**config.mk**
```make
export PLATFORM = ihp-sg13g2
export DESIGN_NAME = filter_apb_regs_mc
export DESIGN_NICKNAME = d
export VERILOG_FILES = /design/src/rtl/filter_mc_apb_reg_pkg.sv /design/src/rtl/filter_tbl_access.sv /design/src/rtl/filter_apb_regs_mc.sv
export SDC_FILE = /design/constraint.sdc
export NUM_CORES = 1
export LEC_CHECK = 0
export BUFFER_PORTS_ARGS = -buffer_cell sg13g2_buf_1
export CORE_AREA = 30 30 168 171
export DETAILED_ROUTE_END_ITERATION = 10
export DIE_AREA = 0 0 198 201
export PLACE_DENSITY_LB_ADDON = 0.2
export SLEW_MARGIN = 0
export SYNTH_ARGS = -nofsm -noshare
export SYNTH_HDL_FRONTEND = slang
export SYNTH_SLANG_ARGS = --single-unit
export TNS_END_PERCENT = 30
```
**constraint.sdc**
```tcl
create_clock -name pclk -period 2.8 [get_ports pclk]
set_input_delay 0.14 -clock pclk [delete_from_list [all_inputs] [get_ports pclk]]
set_output_delay 0.14 -clock pclk [all_outputs]
set_load 0.01 [all_outputs]
```
**src/rtl/filter_mc_apb_reg_pkg.sv**
```systemverilog
// Register map, field layout and shared types for the multi-channel filter APB block.
package filter_mc_apb_reg_pkg;

  // Byte addresses of the register map
  localparam logic [7:0] ADDR_CTRL        = 8'h10;
  localparam logic [7:0] ADDR_CFG         = 8'h14;
  localparam logic [7:0] ADDR_FILT_CTRL   = 8'h18;
  localparam logic [7:0] ADDR_GAIN        = 8'h1C;
  localparam logic [7:0] ADDR_TABLE_CFG   = 8'h40;
  localparam logic [7:0] ADDR_TABLE_ADDR  = 8'h44;
  localparam logic [7:0] ADDR_TABLE_WR    = 8'h48;
  localparam logic [7:0] ADDR_TABLE_WRINC = 8'h4C;
  localparam logic [7:0] ADDR_TABLE_WRDEC = 8'h50;
  localparam logic [7:0] ADDR_TABLE_RD    = 8'h54;
  localparam logic [7:0] ADDR_TABLE_RDINC = 8'h58;
  localparam logic [7:0] ADDR_TABLE_RDDEC = 8'h5C;
  localparam logic [7:0] ADDR_TEST        = 8'hF0;
  localparam logic [7:0] ADDR_REGINFO     = 8'hF8;
  localparam logic [7:0] ADDR_ID          = 8'hFC;

  // Word indices (byte address bits [7:2]) used by the decoder
  localparam logic [5:0] W_CTRL        = ADDR_CTRL[7:2];
  localparam logic [5:0] W_CFG         = ADDR_CFG[7:2];
  localparam logic [5:0] W_FILT_CTRL   = ADDR_FILT_CTRL[7:2];
  localparam logic [5:0] W_GAIN        = ADDR_GAIN[7:2];
  localparam logic [5:0] W_TABLE_CFG   = ADDR_TABLE_CFG[7:2];
  localparam logic [5:0] W_TABLE_ADDR  = ADDR_TABLE_ADDR[7:2];
  localparam logic [5:0] W_TABLE_WR    = ADDR_TABLE_WR[7:2];
  localparam logic [5:0] W_TABLE_WRINC = ADDR_TABLE_WRINC[7:2];
  localparam logic [5:0] W_TABLE_WRDEC = ADDR_TABLE_WRDEC[7:2];
  localparam logic [5:0] W_TABLE_RD    = ADDR_TABLE_RD[7:2];
  localparam logic [5:0] W_TABLE_RDINC = ADDR_TABLE_RDINC[7:2];
  localparam logic [5:0] W_TABLE_RDDEC = ADDR_TABLE_RDDEC[7:2];
  localparam logic [5:0] W_TEST        = ADDR_TEST[7:2];
  localparam logic [5:0] W_REGINFO     = ADDR_REGINFO[7:2];
  localparam logic [5:0] W_ID          = ADDR_ID[7:2];

  // Field positions, masks and reset values
  localparam int         CTRL_FILT_EN_SHFT  = 0;
  localparam int         CTRL_CLKOFF_SHFT   = 1;
  localparam int         CTRL_BYPASS_SHFT   = 2;
  localparam logic [2:0] CTRL_RESET         = 3'b110;
  localparam int         CFG_DELAY_SEL_SHFT = 0;
  localparam int         CFG_DELAY_VAL_SHFT = 8;
  localparam logic [4:0] CFG_DELAY_VAL_MSK  = 5'h1F;
  localparam int         GAIN_VAL_SHFT      = 0;
  localparam logic [5:0] GAIN_VAL_MSK       = 6'h3F;
  localparam logic [5:0] GAIN_RESET         = 6'h04;
  localparam int         TABLE_DIRECT_SHFT  = 0;
  localparam int         TEST_CLKOFF_SHFT   = 0;
  localparam logic [7:0] ID_LOW_BYTE        = 8'h0A;

  // Table access FSM states
  typedef enum logic [2:0] {
    IDLE    = 3'd0,
    WR      = 3'd1,
    RD_REQ  = 3'd2,
    RD_WAIT = 3'd3,
    RD_DONE = 3'd4
  } tbl_state_t;

  // Address post-update applied when a table access completes
  typedef enum logic [1:0] {
    STEP_NONE = 2'd0,
    STEP_INC  = 2'd1,
    STEP_DEC  = 2'd2
  } tbl_step_t;

endpackage

```
**src/rtl/filter_tbl_access.sv**
```systemverilog
// Coefficient table access engine: sequences SRAM writes/reads, waits out the
// read latency, captures read data and post-updates the table address.
module filter_tbl_access
  import filter_mc_apb_reg_pkg::*;
#(
  parameter int TABLE_AW   = 8,
  parameter int TABLE_DW   = 24,
  parameter int MEM_RD_LAT = 1
) (
  input  logic                clk,
  input  logic                rst_n,
  input  logic                start_wr,
  input  logic                start_rd,
  input  tbl_step_t           step,
  input  logic [TABLE_DW-1:0] wdata,
  input  logic                addr_we,
  input  logic [TABLE_AW-1:0] addr_wdata,
  input  logic [TABLE_DW-1:0] mem_rdata_i,
  output tbl_state_t          state,
  output logic [TABLE_AW-1:0] tbl_addr,
  output logic [TABLE_DW-1:0] rd_data,
  output logic                mem_req_o,
  output logic                mem_we_o,
  output logic [TABLE_AW-1:0] mem_addr_o,
  output logic [TABLE_DW-1:0] mem_wdata_o
);

  // Last value of the latency counter; MEM_RD_LAT is limited to 1..3
  localparam logic [1:0] LAT_LAST = 2'(MEM_RD_LAT - 1);

  tbl_step_t           step_q;
  logic [1:0]          lat_cnt;
  logic [TABLE_AW-1:0] next_addr;

  // Post-update address; wraps naturally modulo 2^TABLE_AW
  always_comb begin
    next_addr = tbl_addr;
    case (step_q)
      STEP_INC: next_addr = tbl_addr + TABLE_AW'(1);
      STEP_DEC: next_addr = tbl_addr - TABLE_AW'(1);
      default:  next_addr = tbl_addr;
    endcase
  end

  // Access FSM with registered SRAM strobes; the address register lives here so
  // the APB write and the post-update never race.
  always_ff @(posedge clk) begin
    if (!rst_n) begin
      state       <= IDLE;
      step_q      <= STEP_NONE;
      lat_cnt     <= '0;
      tbl_addr    <= '0;
      rd_data     <= '0;
      mem_req_o   <= 1'b0;
      mem_we_o    <= 1'b0;
      mem_addr_o  <= '0;
      mem_wdata_o <= '0;
    end else begin
      mem_req_o <= 1'b0;
      mem_we_o  <= 1'b0;
      case (state)
        IDLE: begin
          if (start_wr) begin
            state       <= WR;
            step_q      <= step;
            mem_req_o   <= 1'b1;
            mem_we_o    <= 1'b1;
            mem_addr_o  <= tbl_addr;
            mem_wdata_o <= wdata;
          end else if (start_rd) begin
            state      <= RD_REQ;
            step_q     <= step;
            mem_req_o  <= 1'b1;
            mem_addr_o <= tbl_addr;
          end else if (addr_we) begin
            tbl_addr <= addr_wdata;
          end
        end
        WR: begin
          state    <= IDLE;
          tbl_addr <= next_addr;
        end
        RD_REQ: begin
          state   <= RD_WAIT;
          lat_cnt <= '0;
        end
        RD_WAIT: begin
          if (lat_cnt == LAT_LAST) begin
            rd_data <= mem_rdata_i;
            state   <= RD_DONE;
          end else begin
            lat_cnt <= lat_cnt + 2'd1;
          end
        end
        RD_DONE: begin
          state    <= IDLE;
          tbl_addr <= next_addr;
        end
        default: state <= IDLE;
      endcase
    end
  end

endmodule

```
**src/rtl/filter_apb_regs_mc.sv**
```systemverilog
// APB slave for the multi-channel filter: register bank, address decode and
// read mux, with coefficient table accesses delegated to filter_tbl_access.
//
// Handshake: a transfer is in its access phase while psel & penable are high;
// it completes on the first such cycle with pready=1. prdata and pslverr carry
// meaning only in that completing cycle and are 0 at all other times.
module filter_apb_regs_mc
  import filter_mc_apb_reg_pkg::*;
#(
  parameter int          NUM_FILT     = 18,
  parameter int          TABLE_AW     = 8,
  parameter int          TABLE_DW     = 24,
  parameter int          MEM_RD_LAT   = 1,
  parameter logic [7:0]  ID_VERSION   = 8'h03,
  parameter logic [17:0] REGINFO_DATE = 18'd0
) (
  input  logic                pclk,
  input  logic                presetn,
  input  logic                psel,
  input  logic                penable,
  input  logic                pwrite,
  input  logic [7:0]          paddr,
  input  logic [31:0]         pwdata,
  output logic [31:0]         prdata,
  output logic                pready,
  output logic                pslverr,
  output logic                filt_en_o,
  output logic                clkoff_o,
  output logic                bypass_o,
  output logic [NUM_FILT-1:0] filt_ch_en_o,
  output logic                delay_sel_o,
  output logic [4:0]          delay_val_o,
  output logic [5:0]          gain_o,
  output logic                tbl_direct_o,
  output logic                test_filtclkoff_o,
  output logic                mem_req_o,
  output logic                mem_we_o,
  output logic [TABLE_AW-1:0] mem_addr_o,
  output logic [TABLE_DW-1:0] mem_wdata_o,
  input  logic [TABLE_DW-1:0] mem_rdata_i
);

  tbl_state_t          state;
  tbl_step_t           step;
  logic [TABLE_AW-1:0] tbl_addr;
  logic [TABLE_DW-1:0] rd_data;
  logic [5:0]          word;
  logic                access, idle;
  logic                hit_tbl_wr, hit_tbl_rd, mapped;
  logic                tbl_req, start_wr, start_rd, reg_wr;
  logic [31:0]         reg_rdata;
  logic                unused_ok;

  assign word      = paddr[7:2];
  assign access    = psel & penable;
  assign idle      = (state == IDLE);
  assign unused_ok = ^{pwdata, paddr[1:0]};

  // Address decode and INC/DEC selection
  always_comb begin
    hit_tbl_wr = (word == W_TABLE_WR) || (word == W_TABLE_WRINC) || (word == W_TABLE_WRDEC);
    hit_tbl_rd = (word == W_TABLE_RD) || (word == W_TABLE_RDINC) || (word == W_TABLE_RDDEC);
    mapped     = hit_tbl_wr || hit_tbl_rd ||
                 (word == W_CTRL) || (word == W_CFG) || (word == W_FILT_CTRL) ||
                 (word == W_GAIN) || (word == W_TABLE_CFG) || (word == W_TABLE_ADDR) ||
                 (word == W_TEST) || (word == W_REGINFO) || (word == W_ID);
    step = STEP_NONE;
    if ((word == W_TABLE_WRINC) || (word == W_TABLE_RDINC)) step = STEP_INC;
    if ((word == W_TABLE_WRDEC) || (word == W_TABLE_RDDEC)) step = STEP_DEC;
  end

  // Only writes to TABLE_WR* and reads of TABLE_RD* touch the SRAM
  assign tbl_req  = idle & access & ((pwrite & hit_tbl_wr) | (~pwrite & hit_tbl_rd));
  assign start_wr = tbl_req & pwrite & tbl_direct_o;
  assign start_rd = tbl_req & ~pwrite & tbl_direct_o;
  assign reg_wr   = idle & access & pwrite;

  // Register bank; RO and TABLE_RD* words fall through to the default
  always_ff @(posedge pclk) begin
    if (!presetn) begin
      filt_en_o         <= CTRL_RESET[CTRL_FILT_EN_SHFT];
      clkoff_o          <= CTRL_RESET[CTRL_CLKOFF_SHFT];
      bypass_o          <= CTRL_RESET[CTRL_BYPASS_SHFT];
      filt_ch_en_o      <= '0;
      delay_sel_o       <= 1'b0;
      delay_val_o       <= '0;
      gain_o            <= GAIN_RESET;
      tbl_direct_o      <= 1'b0;
      test_filtclkoff_o <= 1'b0;
    end else if (reg_wr) begin
      case (word)
        W_CTRL: begin
          filt_en_o <= pwdata[CTRL_FILT_EN_SHFT];
          clkoff_o  <= pwdata[CTRL_CLKOFF_SHFT];
          bypass_o  <= pwdata[CTRL_BYPASS_SHFT];
        end
        W_CFG: begin
          delay_sel_o <= pwdata[CFG_DELAY_SEL_SHFT];
          delay_val_o <= pwdata[CFG_DELAY_VAL_SHFT +: 5] & CFG_DELAY_VAL_MSK;
        end
        W_FILT_CTRL: filt_ch_en_o      <= pwdata[NUM_FILT-1:0];
        W_GAIN:      gain_o            <= pwdata[GAIN_VAL_SHFT +: 6] & GAIN_VAL_MSK;
        W_TABLE_CFG: tbl_direct_o      <= pwdata[TABLE_DIRECT_SHFT];
        W_TEST:      test_filtclkoff_o <= pwdata[TEST_CLKOFF_SHFT];
        default: ;
      endcase
    end
  end

  // Plain register read mux; unimplemented bits and TABLE_WR* read as 0
  always_comb begin
    reg_rdata = '0;
    case (word)
      W_CTRL:       reg_rdata = {29'd0, bypass_o, clkoff_o, filt_en_o};
      W_CFG:        reg_rdata = {19'd0, delay_val_o, 7'd0, delay_sel_o};
      W_FILT_CTRL:  reg_rdata = 32'(filt_ch_en_o);
      W_GAIN:       reg_rdata = {26'd0, gain_o};
      W_TABLE_CFG:  reg_rdata = {31'd0, tbl_direct_o};
      W_TABLE_ADDR: reg_rdata = 32'(tbl_addr);
      W_TEST:       reg_rdata = {31'd0, test_filtclkoff_o};
      W_REGINFO:    reg_rdata = {14'd0, REGINFO_DATE};
      W_ID:         reg_rdata = {16'd0, ID_VERSION, ID_LOW_BYTE};
      default:      reg_rdata = '0;
    endcase
  end

  // APB response: ready/data/error derived from FSM state and current request
  always_comb begin
    pready  = 1'b0;
    prdata  = '0;
    pslverr = 1'b0;
    case (state)
      IDLE: begin
        pready  = ~(start_wr | start_rd);
        pslverr = access & (~mapped | (tbl_req & ~tbl_direct_o));
        if (access && !pwrite && mapped && !tbl_req) prdata = reg_rdata;
      end
      WR:      pready = 1'b1;
      RD_DONE: begin
        pready = 1'b1;
        prdata = 32'(rd_data);
      end
      default: pready = 1'b0;
    endcase
  end

  filter_tbl_access #(
    .TABLE_AW  (TABLE_AW),
    .TABLE_DW  (TABLE_DW),
    .MEM_RD_LAT(MEM_RD_LAT)
  ) u_tbl (
    .clk        (pclk),
    .rst_n      (presetn),
    .start_wr   (start_wr),
    .start_rd   (start_rd),
    .step       (step),
    .wdata      (pwdata[TABLE_DW-1:0]),
    .addr_we    (reg_wr && (word == W_TABLE_ADDR)),
    .addr_wdata (pwdata[TABLE_AW-1:0]),
    .mem_rdata_i(mem_rdata_i),
    .state      (state),
    .tbl_addr   (tbl_addr),
    .rd_data    (rd_data),
    .mem_req_o  (mem_req_o),
    .mem_we_o   (mem_we_o),
    .mem_addr_o (mem_addr_o),
    .mem_wdata_o(mem_wdata_o)
  );

endmodule

```
## Word level (Yosys, flattened, before mapping)

Index checks and enable logic that the tools add are counted.

- Flip-flop bits (word level): 108
- Bits in latches: 0
- Memory bits (writable): 0
- Bits in read-only memories: 0
- Input port bits: 69
- Output and inout bits: 103
- Memories kept: 0

- $add $sub $neg: 3
- $mul: 0
- Div/mod/pow operators: 0
- Magnitude comparators: 0
- Equality and inequality tests: 28
- Shift-type cells: 0
- Muxes and demuxes: 25
- Bitwise operators: 19
- Reduce and logical (&&, ||, !) cells: 41

Operators with widths:

| kind | number |
|---|---|
| case mux 18 bit (8 select lines) | 1 |
| case mux 32 bit (2 select lines) | 1 |
| equality test 6 x 5 -> 1 bit (second input constant) | 8 |
| 2-to-1 mux 8 bit | 5 |
| 2-to-1 mux 32 bit | 1 |
| case mux 8 bit (2 select lines) | 2 |
| equality test 6 x 3 -> 1 bit (second input constant) | 4 |
| AND reduction 2 bit | 12 |
| equality test 6 bit (second input constant) | 3 |
| logical OR 1 bit | 16 |
| AND 1 bit | 12 |
| 2-to-1 mux 3 bit | 3 |
| case mux 3 bit (3 select lines) | 1 |
| adder 8 x 1 -> 8 bit (second input constant) | 1 |
| 2-to-1 mux 2 bit | 4 |
| subtractor 8 x 1 -> 8 bit (second input constant) | 1 |
| equality test 3 x 2 -> 1 bit (second input constant) | 2 |
| != test 2 bit (second input constant) | 3 |
| != test 3 x 1 -> 1 bit (second input constant) | 2 |
| nonzero test 2 bit | 3 |
| 2-to-1 mux 1 bit | 5 |
| AND reduction 5 bit | 1 |
| logical AND 1 bit | 4 |
| != test 2 x 1 -> 1 bit (second input constant) | 2 |
| other kinds (13) | 19 |

## Longest topological paths before layout

Gate-level depths: netlist of the first run.

- Depth in word-level cells: 17
- Mapped depth: 10
- Depth with buffers taken out: 5

## Modules after synthesis

A second synthesis of the first run with hierarchy kept.

- Cell total of the unflattened synthesis: 684
- Area total of the unflattened synthesis: 10805.7 um^2

Modules (own cells, without submodules):

| module | instances | cells each | area each (um^2) | seq. area each (um^2) |
|---|---|---|---|---|
| filter_tbl_access | 1 | 384 | 6435.4 | 3576.2 |
| filter_apb_regs_mc | 1 | 300 | 4370.3 | 1714.6 |

## Worst setup path after synthesis of the first run

Ideal clock, no wire load.

- Kind: reg-to-reg
- Start point: register u_tbl.state[0]
- End point: register tbl_direct_o
- Library setup time: 117 ps
- Arrival: 1170 ps
- Data required time: 2683 ps
- Path slack: 1513 ps
- Stages on the path, launching flop included: 10
- Period minus slack after synthesis: 1287 ps
- Cell sequence: dfrbpq_1 > buf_4 > nor3_2 > buf_4 > and4_1 > buf_2 > buf_2 > nand4_1 > mux2_1 > and2_1

- Longest elaborated chain between the ends: 4

Ends and longest elaborated chain:

| item | line | RTL |
|---|---|---|
| from (decl) | filter_tbl_access.sv:19 | `output tbl_state_t state,` |
| from (signal assigned) | filter_tbl_access.sv:49 | `state <= IDLE;` |
| from (signal assigned) | filter_tbl_access.sv:64 | `state <= WR;` |
| from (signal assigned) | filter_tbl_access.sv:71 | `state <= RD_REQ;` |
| logical NOT 3 bit | filter_apb_regs_mc.sv:56 | `assign idle = (state == IDLE);` |
| AND 1 bit (2 in series) | filter_apb_regs_mc.sv:76 | `assign reg_wr = idle & access & pwrite;` |
| AND reduction 2 bit (no line) | - |  |
| to (signal assigned) | filter_apb_regs_mc.sv:103 | `W_TABLE_CFG: tbl_direct_o <= pwdata[TABLE_DIRECT_SHFT];` |
| to (decl) | filter_apb_regs_mc.sv:34 | `output logic tbl_direct_o,` |

Every way passes these cells.
A chain may end at the register's enable or synchronous reset.

## Worst setup path after layout of the first run

- Start point: register u_tbl.state[0]
- End point: output prdata[15]

- Longest elaborated chain between the ends: 7
- Elaborated cells on any way between the ends: 8
- Those cells by class: eq/ne (1); mux (2); bitwise (2); reduce/logical (3)

Ends and longest elaborated chain:

| item | line | RTL |
|---|---|---|
| logical NOT 3 bit | filter_apb_regs_mc.sv:56, filter_apb_regs_mc.sv:132 |  |
| AND 1 bit (2 in series) | filter_apb_regs_mc.sv:73 | `assign tbl_req = idle & access & ((pwrite & hit_tbl_wr) \| (~pwrite & hit_tbl_rd));` |
| logical NOT 1 bit | filter_apb_regs_mc.sv:136 | `if (access && !pwrite && mapped && !tbl_req) prdata = reg_rdata;` |
| logical AND 1 bit | filter_apb_regs_mc.sv:136 |  |
| 2-to-1 mux 32 bit | filter_apb_regs_mc.sv:136 |  |
| case mux 32 bit (2 select lines) (*) | filter_apb_regs_mc.sv:132 | `case (state)` |
| to (decl) | filter_apb_regs_mc.sv:24 | `output logic [31:0] prdata,` |

Every way passes the cells marked *; elsewhere a longest branch is shown, timed or not.

==> impl_metrics.ini, run 1 <==
[clocking]
cts_tree = built
clk_latency_ns = 0.30
cts_buffer_depth = 2
clkTransAtPathRegs_ns = 0.03
postCtsSetupBuffers = 0
cts_resized = 0
cts-buffers-inserted = 17
clkSinkCount = 108
htreeDepth = 4
root_buffer = buf_8
ctsHoldBuffers = 5

[drt]
vias = 5580
drt-total-wl_mm = 27.1
viasPerCell = 5.76
drt_iter0_markers = 344
wl_per_cell_um = 28.0
first_pass_iters = 4
ant_nets = 0
remaining_drc_errors = 0

[run]
max-cap-violations = 0

[floorplanning]
nWellTaps = 0
die_y_um = 201
core_area_um2 = 19300
io-pin-count = 172
rows = 37
die_width_um = 198
initial_core_util_pct = 55.7
die_area_um2 = 39800

[worst_setup_path]
end_kind = primary output
crit_start = u_tbl.state[0]
crit-reg2reg-launch = u_tbl.state[0]
cp-start-kind = flip-flop
cp.required_ns = 2.66
criticalPathCategory = flip-flop to primary output
arrival_ns = 1.70
crit_fanout = 7

[pwr]
p_leak_nw = 431
power.density_nw_per_um2 = 261
ir_drop_v = 0.00432

[global_routing]
grt_max_degree = 17
antenna_found_initial = 0
grtUsageTotal_pct = 9.09
grt_pass1_wl_mm = 40.3
grt_pass1_vias = 5602
gr-total-overflow = 0

[worst_hold_path]
hold_path_class = input port to flip-flop
hold_path.startpoint = mem_rdata_i[22]

[sta]
tightest_slew_ns = 0.529
final.setup.worst_slack_ns = 0.964
slew_violations = 0
min_period_over_period_pct = 65.6
setup_viol = 0
finalHoldViolations = 0
setup-tns-final_ns = 0
fin_crit_ns = 1.84
drv_fanout = 1
rsz0062_at_grt = no
max_freq_mhz = 545
skew_ns = 0.0103
slew_headroom_pct = 78.9

[synth]
yosysMostFrequentCell = dfrbpq_1
syn_area_um2 = 10700
synth_top_cell_by_area = dfrbpq_1
yosys_most_used_dff = dfrbpq_1
ys_top_cells_by_area = dfrbpq_1 (49%), nand2_1 (6.4%), a21oi_1 (6.2%)
post_synth_num_cell_types = 35
yosysWarnings = 1
synth_top_area_share_pct = 49.3
synth_seq_cells = 108
ys_seq_area_share_pct = 49.3
syn_area_per_cell_um2 = 15.7
synthCells = 683
synthTopCellsByCount = dfrbpq_1 (108), nand2_1 (95), a21oi_1 (73), o21ai_1 (61), buf_1 (47)

[run_status]
status = finished, violations left
violations = max-fanout violations

[finish]
fin_util_pct = 69.5
synthToLayoutAreaGrowth_pct = 24.7
diodes = 0
layout-drive-gt1-share_pct = 2.06
fin_nets = 1036

[placed_design]
dp_slack_ns = 1.10
gp_congestion = 0.571
dpl.hpwl_mm = 22.0
portBuffers = 153
layout make-up:
class / instances / area, µm²
Clock buffer: 17 / 749
Inverter: 15 / 81.6
Multi-Input combinational cell: 485 / 4730
Timing Repair Buffer: 224 / 1680
Tie cell: 116 / 842
Sequential cell: 108 / 5290
Fill cell: 957 / 5880
Clock inverter: 4 / 21.8
kinds of logic (layout without fill, tap and decap cells):
group	Yosys count	in the layout	synth area share [%]
compound gates	164	164	14.6
xor+xnor	4	4	0.541
buf+inv	88	260	6.56
flops	108	108	49.3
mux	33	33	5.76
other cells	2	116	0.135
simple gates	284	284	23.1
metrics by stage:
step                      power (mW)  instances  instance area (µm²)  hold slack (ns)
after floorplan                 2.17        797                11600            0.236
after global placement          2.20        942                12500            0.291
after detailed placement        2.21        942                12500            0.300
after CTS                       3.50        968                13400         0.000196
after global routing            3.58        969                13400        0.0000779
final                           3.49        969                13400           0.0160
critical path: stages (launching register included):
cell and delay (ns):
dfrbpq_1 0.23, nor3_2 0.15, buf_1 0.18, nand4_1 0.18, a221oi_1 0.17, nand2_1 0.23, o21ai_1 0.14, buf_1 0.13
power breakdown:
part	switching [mW]	internal (mW)
clock network	0.436	0.859
registers	0.000428	2.08
logic	0.0793	0.0362
metal layers:
layer / track usage [%] / routed length [µm]
Metal2: 23.6 / 14300
Metal5: 0 / 4
Metal4: 0.771 / 1500
Metal3: 13.3 / 11300
flip-flops by register name (all words and copies together) (netlist names), 3 cells and up:
register	count
u_tbl.mem_addr_o	8
u_tbl.rd_data	24
u_tbl.state	3
gain_o	6
filt_ch_en_o	18
u_tbl.mem_wdata_o	24
delay_val_o	5
u_tbl.tbl_addr	8
worst paths after layout:
check                          endpoint  slack (ns)  cells after the start
setup / recovery             prdata[15]        0.96                      7
setup reg to reg  u_tbl.mem_wdata_o[17]        1.10                      7
hold / removal        u_tbl.rd_data[22]        0.02                      3
hold reg to reg   u_tbl.mem_wdata_o[15]        0.30                      2
layout by cell type (no fill, tap or decap), drive strengths merged, types with 23 or more instances in the layout:
cell,synthesis,routed
tiehi,1,108
and2,44,44
buf,73,235
nand2b,35,35
nand2,95,95
o21ai,61,61
a21oi,73,73
nor2,23,23
mux2,32,32
nand3,24,24
dfrbpq,108,108
No activity file was read; power rests on OpenSTA's default activity.
==> inputs of run 2 (changes only) <==
Settings changed: ABC_AREA from default to 1, CORE_AREA 30 30 168 171 to 30 30 169 172, DIE_AREA 0 0 198 201 to 0 0 199 202.
Clock period 2.8 ns to 1.9 ns, I/O delays scaled along.
==> impl_metrics.ini, run 2 <==
[worst_setup_path]
crit_path_top_delay_cell = dfrbpq_1
max_stage_delay_ns = 0.20
cp.required_ns = 1.80
crit-reg2reg-launch = u_tbl.state[0]
cp-start-kind = flip-flop
crit_path_cell_trace = inv_1 > nand2_2 > nor3_2 > nand4_1 > nand4_1 > nor2_2 > inv_1 > nor2_2 > inv_2 > nor2_2 > buf_8 > nand2_1 > o21ai_1 > buf_2
crit_fanout = 8
cp_common_cell = nor2_2
r2r_slack_ns = 0.28
worstRegToRegCells = 13
criticalPathCategory = flip-flop to primary output
end_kind = primary output
r2r_end = u_tbl.mem_wdata_o[18]
arrival_ns = 1.70

[pwr]
ir_drop_v = 0.0130
total_power_mw = 5.17
power.density_nw_per_um2 = 389
p_leak_nw = 452

[sta]
slew_violations = 0
min_period_over_period_pct = 94.7
setup-tns-final_ns = 0
finalHoldViolations = 0
slew_headroom_pct = 88.3
setup_viol = 0
max_freq_mhz = 556
drv_fanout = 1
final.setup.worst_slack_ns = 0.101
skew_ns = 0.00430
fin_crit_ns = 1.80
tightest_slew_ns = 0.292

[floorplanning]
initial_core_util_pct = 51.5
core_area_um2 = 19400
io-pin-count = 172
die_area_um2 = 40200
die_width_um = 199
nWellTaps = 0
die_y_um = 202
rows = 37

[clocking]
clk_latency_ns = 0.29
clkTransAtPathRegs_ns = 0.03
cts-buffers-inserted = 17
clkSinkCount = 108
cts_buffer_depth = 2
htreeDepth = 4
cts_tree = built
root_buffer = buf_8

[synth]
post_synth_num_cell_types = 29
synth_top_area_share_pct = 53.0
synth_seq_cells = 108
synth_top_cell_by_area = dfrbpq_1
synthXorXnorAreaFrac_pct = 0.872
yosysMostFrequentCell = o21ai_1
synthCells = 670
synthTopCellsByCount = o21ai_1 (116), inv_1 (114), a21oi_1 (112), dfrbpq_1 (108), nand2_1 (63)
synth_comb_area_leader = compound AO/OA/AOI/OAI gates
synth_compound_area_share_pct = 23.4
synthSimpleGateAreaFrac_pct = 11.9
syn_area_per_cell_um2 = 14.9
ys_seq_area_share_pct = 53.0
yosys_most_used_dff = dfrbpq_1
synth_mux_area_share_pct = 0
yosysWarnings = 1
ys_top_cells_by_area = dfrbpq_1 (53%), o21ai_1 (11%), a21oi_1 (10%)
syn_area_um2 = 9980

[drt]
viasPerCell = 5.49
drt_iter0_markers = 357
drt-total-wl_mm = 26.0
first_pass_iters = 5
wl_per_cell_um = 25.9
remaining_drc_errors = 0
ant_nets = 0
vias = 5498

[worst_hold_path]
hold_depth = 3
hold_path_class = input port to flip-flop
min_to = u_tbl.mem_wdata_o[11]
hold_path.startpoint = pwdata[11]

[finish]
final_cell_mix = buf_1 (201), inv_1 (118), o21ai_1 (116)
fin_nets = 1068
top_regs = u_tbl.mem_wdata_o: 24 flops, u_tbl.rd_data: 24 flops, filt_ch_en_o: 18 flops
layout-drive-gt1-share_pct = 4.80
fin_util_pct = 68.5
synthToLayoutAreaGrowth_pct = 33.2
diodes = 0
final_common_cell = buf_1
instances_no_fill = 1001

[placed_design]
dp.cells = 945
dpl.hpwl_mm = 21.2
gp_congestion = 0.555
dp_slack_ns = 0.175
portBuffers = 153

[run_status]
status = finished, violations left
violations = max-fanout violations

[run]
max-cap-violations = 0

[global_routing]
grt_pass1_vias = 5538
grt_pass1_wl_mm = 39.0
gr-total-overflow = 0
antenna_found_initial = 0
grt_max_degree = 17
grtUsageTotal_pct = 8.55
==> run 2: cell types whose count changed after synthesis, sizes merged, moves of 30 or more <==
cell / change
and2: -44
nand2: -30
o21ai: +55
a21oi: +39
mux2: -32
inv: +103
nand2b: -33
==> run 2: worst max-delay path, delay by kind of cell (launching register included) <==
kind                   cells  cell delay, ns
AOI/OAI and AO/OA          1            0.07
buffers and inverters      5            0.43
DFF                        1            0.20
and+or+nand+nor            8            0.71
==> run 2: power by group <==
part / internal [mW] / total (mW) / switching, mW
combinational: 0.0705 / 0.189 / 0.119
sequential: 3.07 / 3.07 / 0.00114
clock: 1.27 / 1.91 / 0.645
total: 4.41 / 5.17 / 0.765
==> run 2: cell type report <==
class	count	area (µm²)
Fill cell	985	6110
Sequential cell	108	5290
Multi-Input combinational cell	397	3610
Timing Repair Buffer	241	2130
Tie cell	116	842
Clock buffer	17	749
Inverter	118	653
Clock inverter	4	21.8
==> run 2: repair_timing <==
item	CTS	global route
hold buffers	27	0
endpoints found under the hold margin	28	0
gates resized for setup	2	2
pin swaps	1	2
setup buffers	1	7
endpoints found under the setup margin	8	10
==> run 2: worst max-delay path by stage <==
stage	endpoint	from	slack, ns
final	prdata[14]	u_tbl.state[2]	0.10
after global routing	prdata[14]	u_tbl.state[2]	-0.04
after CTS	prdata[14]	u_tbl.state[2]	0.004
after detailed placement	prdata[14]	paddr[3]	0.17
after global placement	prdata[13]	paddr[4]	0.26
after floorplan	u_tbl.mem_wdata_o[14]	u_tbl.state[1]	0.57
==> run 2: through the flow <==
step | instance area [µm²] | hold slack, ns
2_1_floorplan | 10800 | 0.195
3_3_place_gp | 12000 | 0.257
3_5_place_dp | 12000 | 0.264
4_1_cts | 13200 | 0.000997
5_1_grt | 13300 | 0.0119
6_report | 13300 | 0.0176
==> run 2: logic make-up (layout without fill, tap and decap cells) <==
| kind of cell | count (synthesis) | count (layout) |
|---|---|---|
| AO/OA/AOI/OAI | 250 | 250 |
| buffers and inverters | 163 | 380 |
| flip-flops | 108 | 108 |
| AND/OR/NAND/NOR | 141 | 141 |
| XOR/XNOR | 6 | 6 |
| other | 2 | 116 |
==> run 2: per-layer routing <==
metal,vias to the layer above,track usage [%],wire [µm]
Metal1,2846,-,-
Metal2,2502,20.6,13100
Metal3,150,14.0,11900
Metal4,0,0.129,906
Metal5,-,0,0
==> inputs of run 3 (changes only) <==
Settings changed: CELL_PAD_IN_SITES_DETAIL_PLACEMENT from default to 2, CELL_PAD_IN_SITES_GLOBAL_PLACEMENT from default to 2, CORE_AREA 30 30 169 172 to 30 30 205 208, DIE_AREA 0 0 199 202 to 0 0 235 238.
==> impl_metrics.ini, run 3 (synthesis results as in run 2) <==
[worst_setup_path]
cp_common_cell = nor2_2
worstRegToRegCells = 13
arrival_ns = 1.61
end_kind = primary output
crit_fanout = 4
crit_path_top_delay_cell = dfrbpq_2
r2r_slack_ns = 0.26
crit_path_cell_trace = nor2_2 > nand2_2 > nor3_2 > nand4_1 > nand4_1 > nor2_2 > inv_2 > nor2_2 > inv_2 > nor2_2 > inv_2 > o21ai_1 > buf_2
cp-start-kind = flip-flop
max_stage_delay_ns = 0.20
cp.required_ns = 1.80
r2r_end = u_tbl.tbl_addr[5]
crit-reg2reg-launch = u_tbl.state[1]
criticalPathCategory = flip-flop to primary output

[floorplanning]
nWellTaps = 0
io-pin-count = 172
die_area_um2 = 55900
rows = 47
die_width_um = 235
initial_core_util_pct = 32.2
core_area_um2 = 31000
die_y_um = 238

[worst_hold_path]
hold_depth = 3
min_to = u_tbl.rd_data[2]
hold_path.startpoint = mem_rdata_i[2]
hold_path_class = input port to flip-flop

[finish]
final_cell_mix = buf_1 (210), o21ai_1 (116), inv_1 (115)
layout-drive-gt1-share_pct = 6.26
diodes = 0
multiInputGateArea_um2 = 3620
top_regs = u_tbl.mem_wdata_o: 24 flops, u_tbl.rd_data: 24 flops, filt_ch_en_o: 18 flops
final_common_cell = buf_1
fin_util_pct = 43.5
fin_nets = 1090
finish.instance_area_um2 = 13500
synthToLayoutAreaGrowth_pct = 35.3
seq_area_um2 = 5300
fillers = 2127

[run]
max-cap-violations = 0

[global_routing]
use_metal3_pct = 12.2
grt_busiest_layer = Metal2
grtUsageTotal_pct = 7.56
grt_max_degree = 17
grt_pass1_vias = 6196
grt_pass1_wl_mm = 47.2
grtUsagemetal4_pct = 0
grtUsagemetal2_pct = 18.7
gr-total-overflow = 0
antenna_found_initial = 0

[pwr]
p_sw_mw = 0.807
power.density_nw_per_um2 = 387
intPower_mw = 4.42
p_clk_share_pct = 37.2
p_leak_nw = 1130
seqPwrFrac_pct = 58.8
total_power_mw = 5.22
combPwrFrac_pct = 4.0
ir_drop_v = 0.00552
swShare_pct = 15.4

[sta]
rsz0062_at_grt = yes
min_period_over_period_pct = 89.6
tightest_slew_ns = 0.287
hold-worst-slack_ns = 0.0205
finalHoldViolations = 0
skew_ns = 0.00367
slew_headroom_pct = 88.6
max_freq_mhz = 587
fin_crit_ns = 1.70
drv_fanout = 1
setup-tns-final_ns = 0
slew_violations = 0
setup_viol = 0

[clocking]
clkSinkCount = 108
root_buffer = buf_8
htreeDepth = 4
cts-buffers-inserted = 17
clk_latency_ns = 0.30
cts_tree = built
cts_buffer_depth = 2
clkTransAtPathRegs_ns = 0.03

[drt]
wl_per_cell_um = 31.2
remaining_drc_errors = 0
first_pass_iters = 4
ant_nets = 0
drt_iter0_markers = 206
vias = 5456
drt-total-wl_mm = 31.9
viasPerCell = 5.33

[run_status]
status = finished, violations left
violations = max-fanout violations

[placed_design]
portBuffers = 153
dpl.hpwl_mm = 26.4
gp_congestion = 0.550
placed_area_um2 = 12000
run 3: worst max path at each step:
stage | endpoint | from | slack (ns)
2_1_floorplan | u_tbl.mem_wdata_o[14] | u_tbl.state[1] | 0.57
3_3_place_gp | prdata[17] | paddr[4] | 0.26
3_5_place_dp | u_tbl.mem_wdata_o[3] | u_tbl.state[1] | 0.07
4_1_cts | prdata[17] | u_tbl.state[2] | 0.06
5_1_grt | prdata[2] | u_tbl.state[2] | -0.02
6_report | prdata[2] | u_tbl.state[1] | 0.20
run 3: area by class of cell:
class | count | share of cell area, %
tie cells | 116 | 6.23
multi-input cells | 397 | 26.8
clock inverters | 4 | 0.161
flip-flops and latches | 108 | 39.2
inverters | 118 | 4.87
clock buffers | 17 | 5.55
repair buffers | 263 | 17.2
run 3: what timing repair did:
item,in CTS,in global routing
hold buffers,34,0
setup buffers,3,7
pin swaps,2,5
resized for setup,1,18
endpoints found under the hold margin,35,0
endpoints found under the setup margin,8,18
run 3: power groups by stage:
stage | combinational (mW) | clock, mW | sequential (mW)
2_1_floorplan | 0.0861 | 0 | 3.10
3_3_place_gp | 0.149 | 0 | 3.10
3_5_place_dp | 0.154 | 0 | 3.10
4_1_cts | 0.200 | 1.99 | 3.07
5_1_grt | 0.233 | 2.06 | 3.07
6_report | 0.207 | 1.95 | 3.07
run 3: critical path: cells and delay by family (launching register included):
family                 cells  cell delay [ns]
DFF                        1             0.20
and+or+nand+nor            8             0.67
buffers and inverters      4             0.31
AOI/OAI and AO/OA          1             0.14
run 3: per-stage QoR:
stage                     worst slack [ns]  instances
after detailed placement            0.0735        958
after global routing               -0.0197       1023
after global placement               0.256        957
after CTS                           0.0606       1016
final                                0.198       1023
after floorplan                      0.567        784
run 3: routing by layer:
metal	wire length [µm]	up-vias
Metal4	199	0
Metal5	0	-
Metal3	14100	24
Metal2	17700	2551
Metal1	-	2881
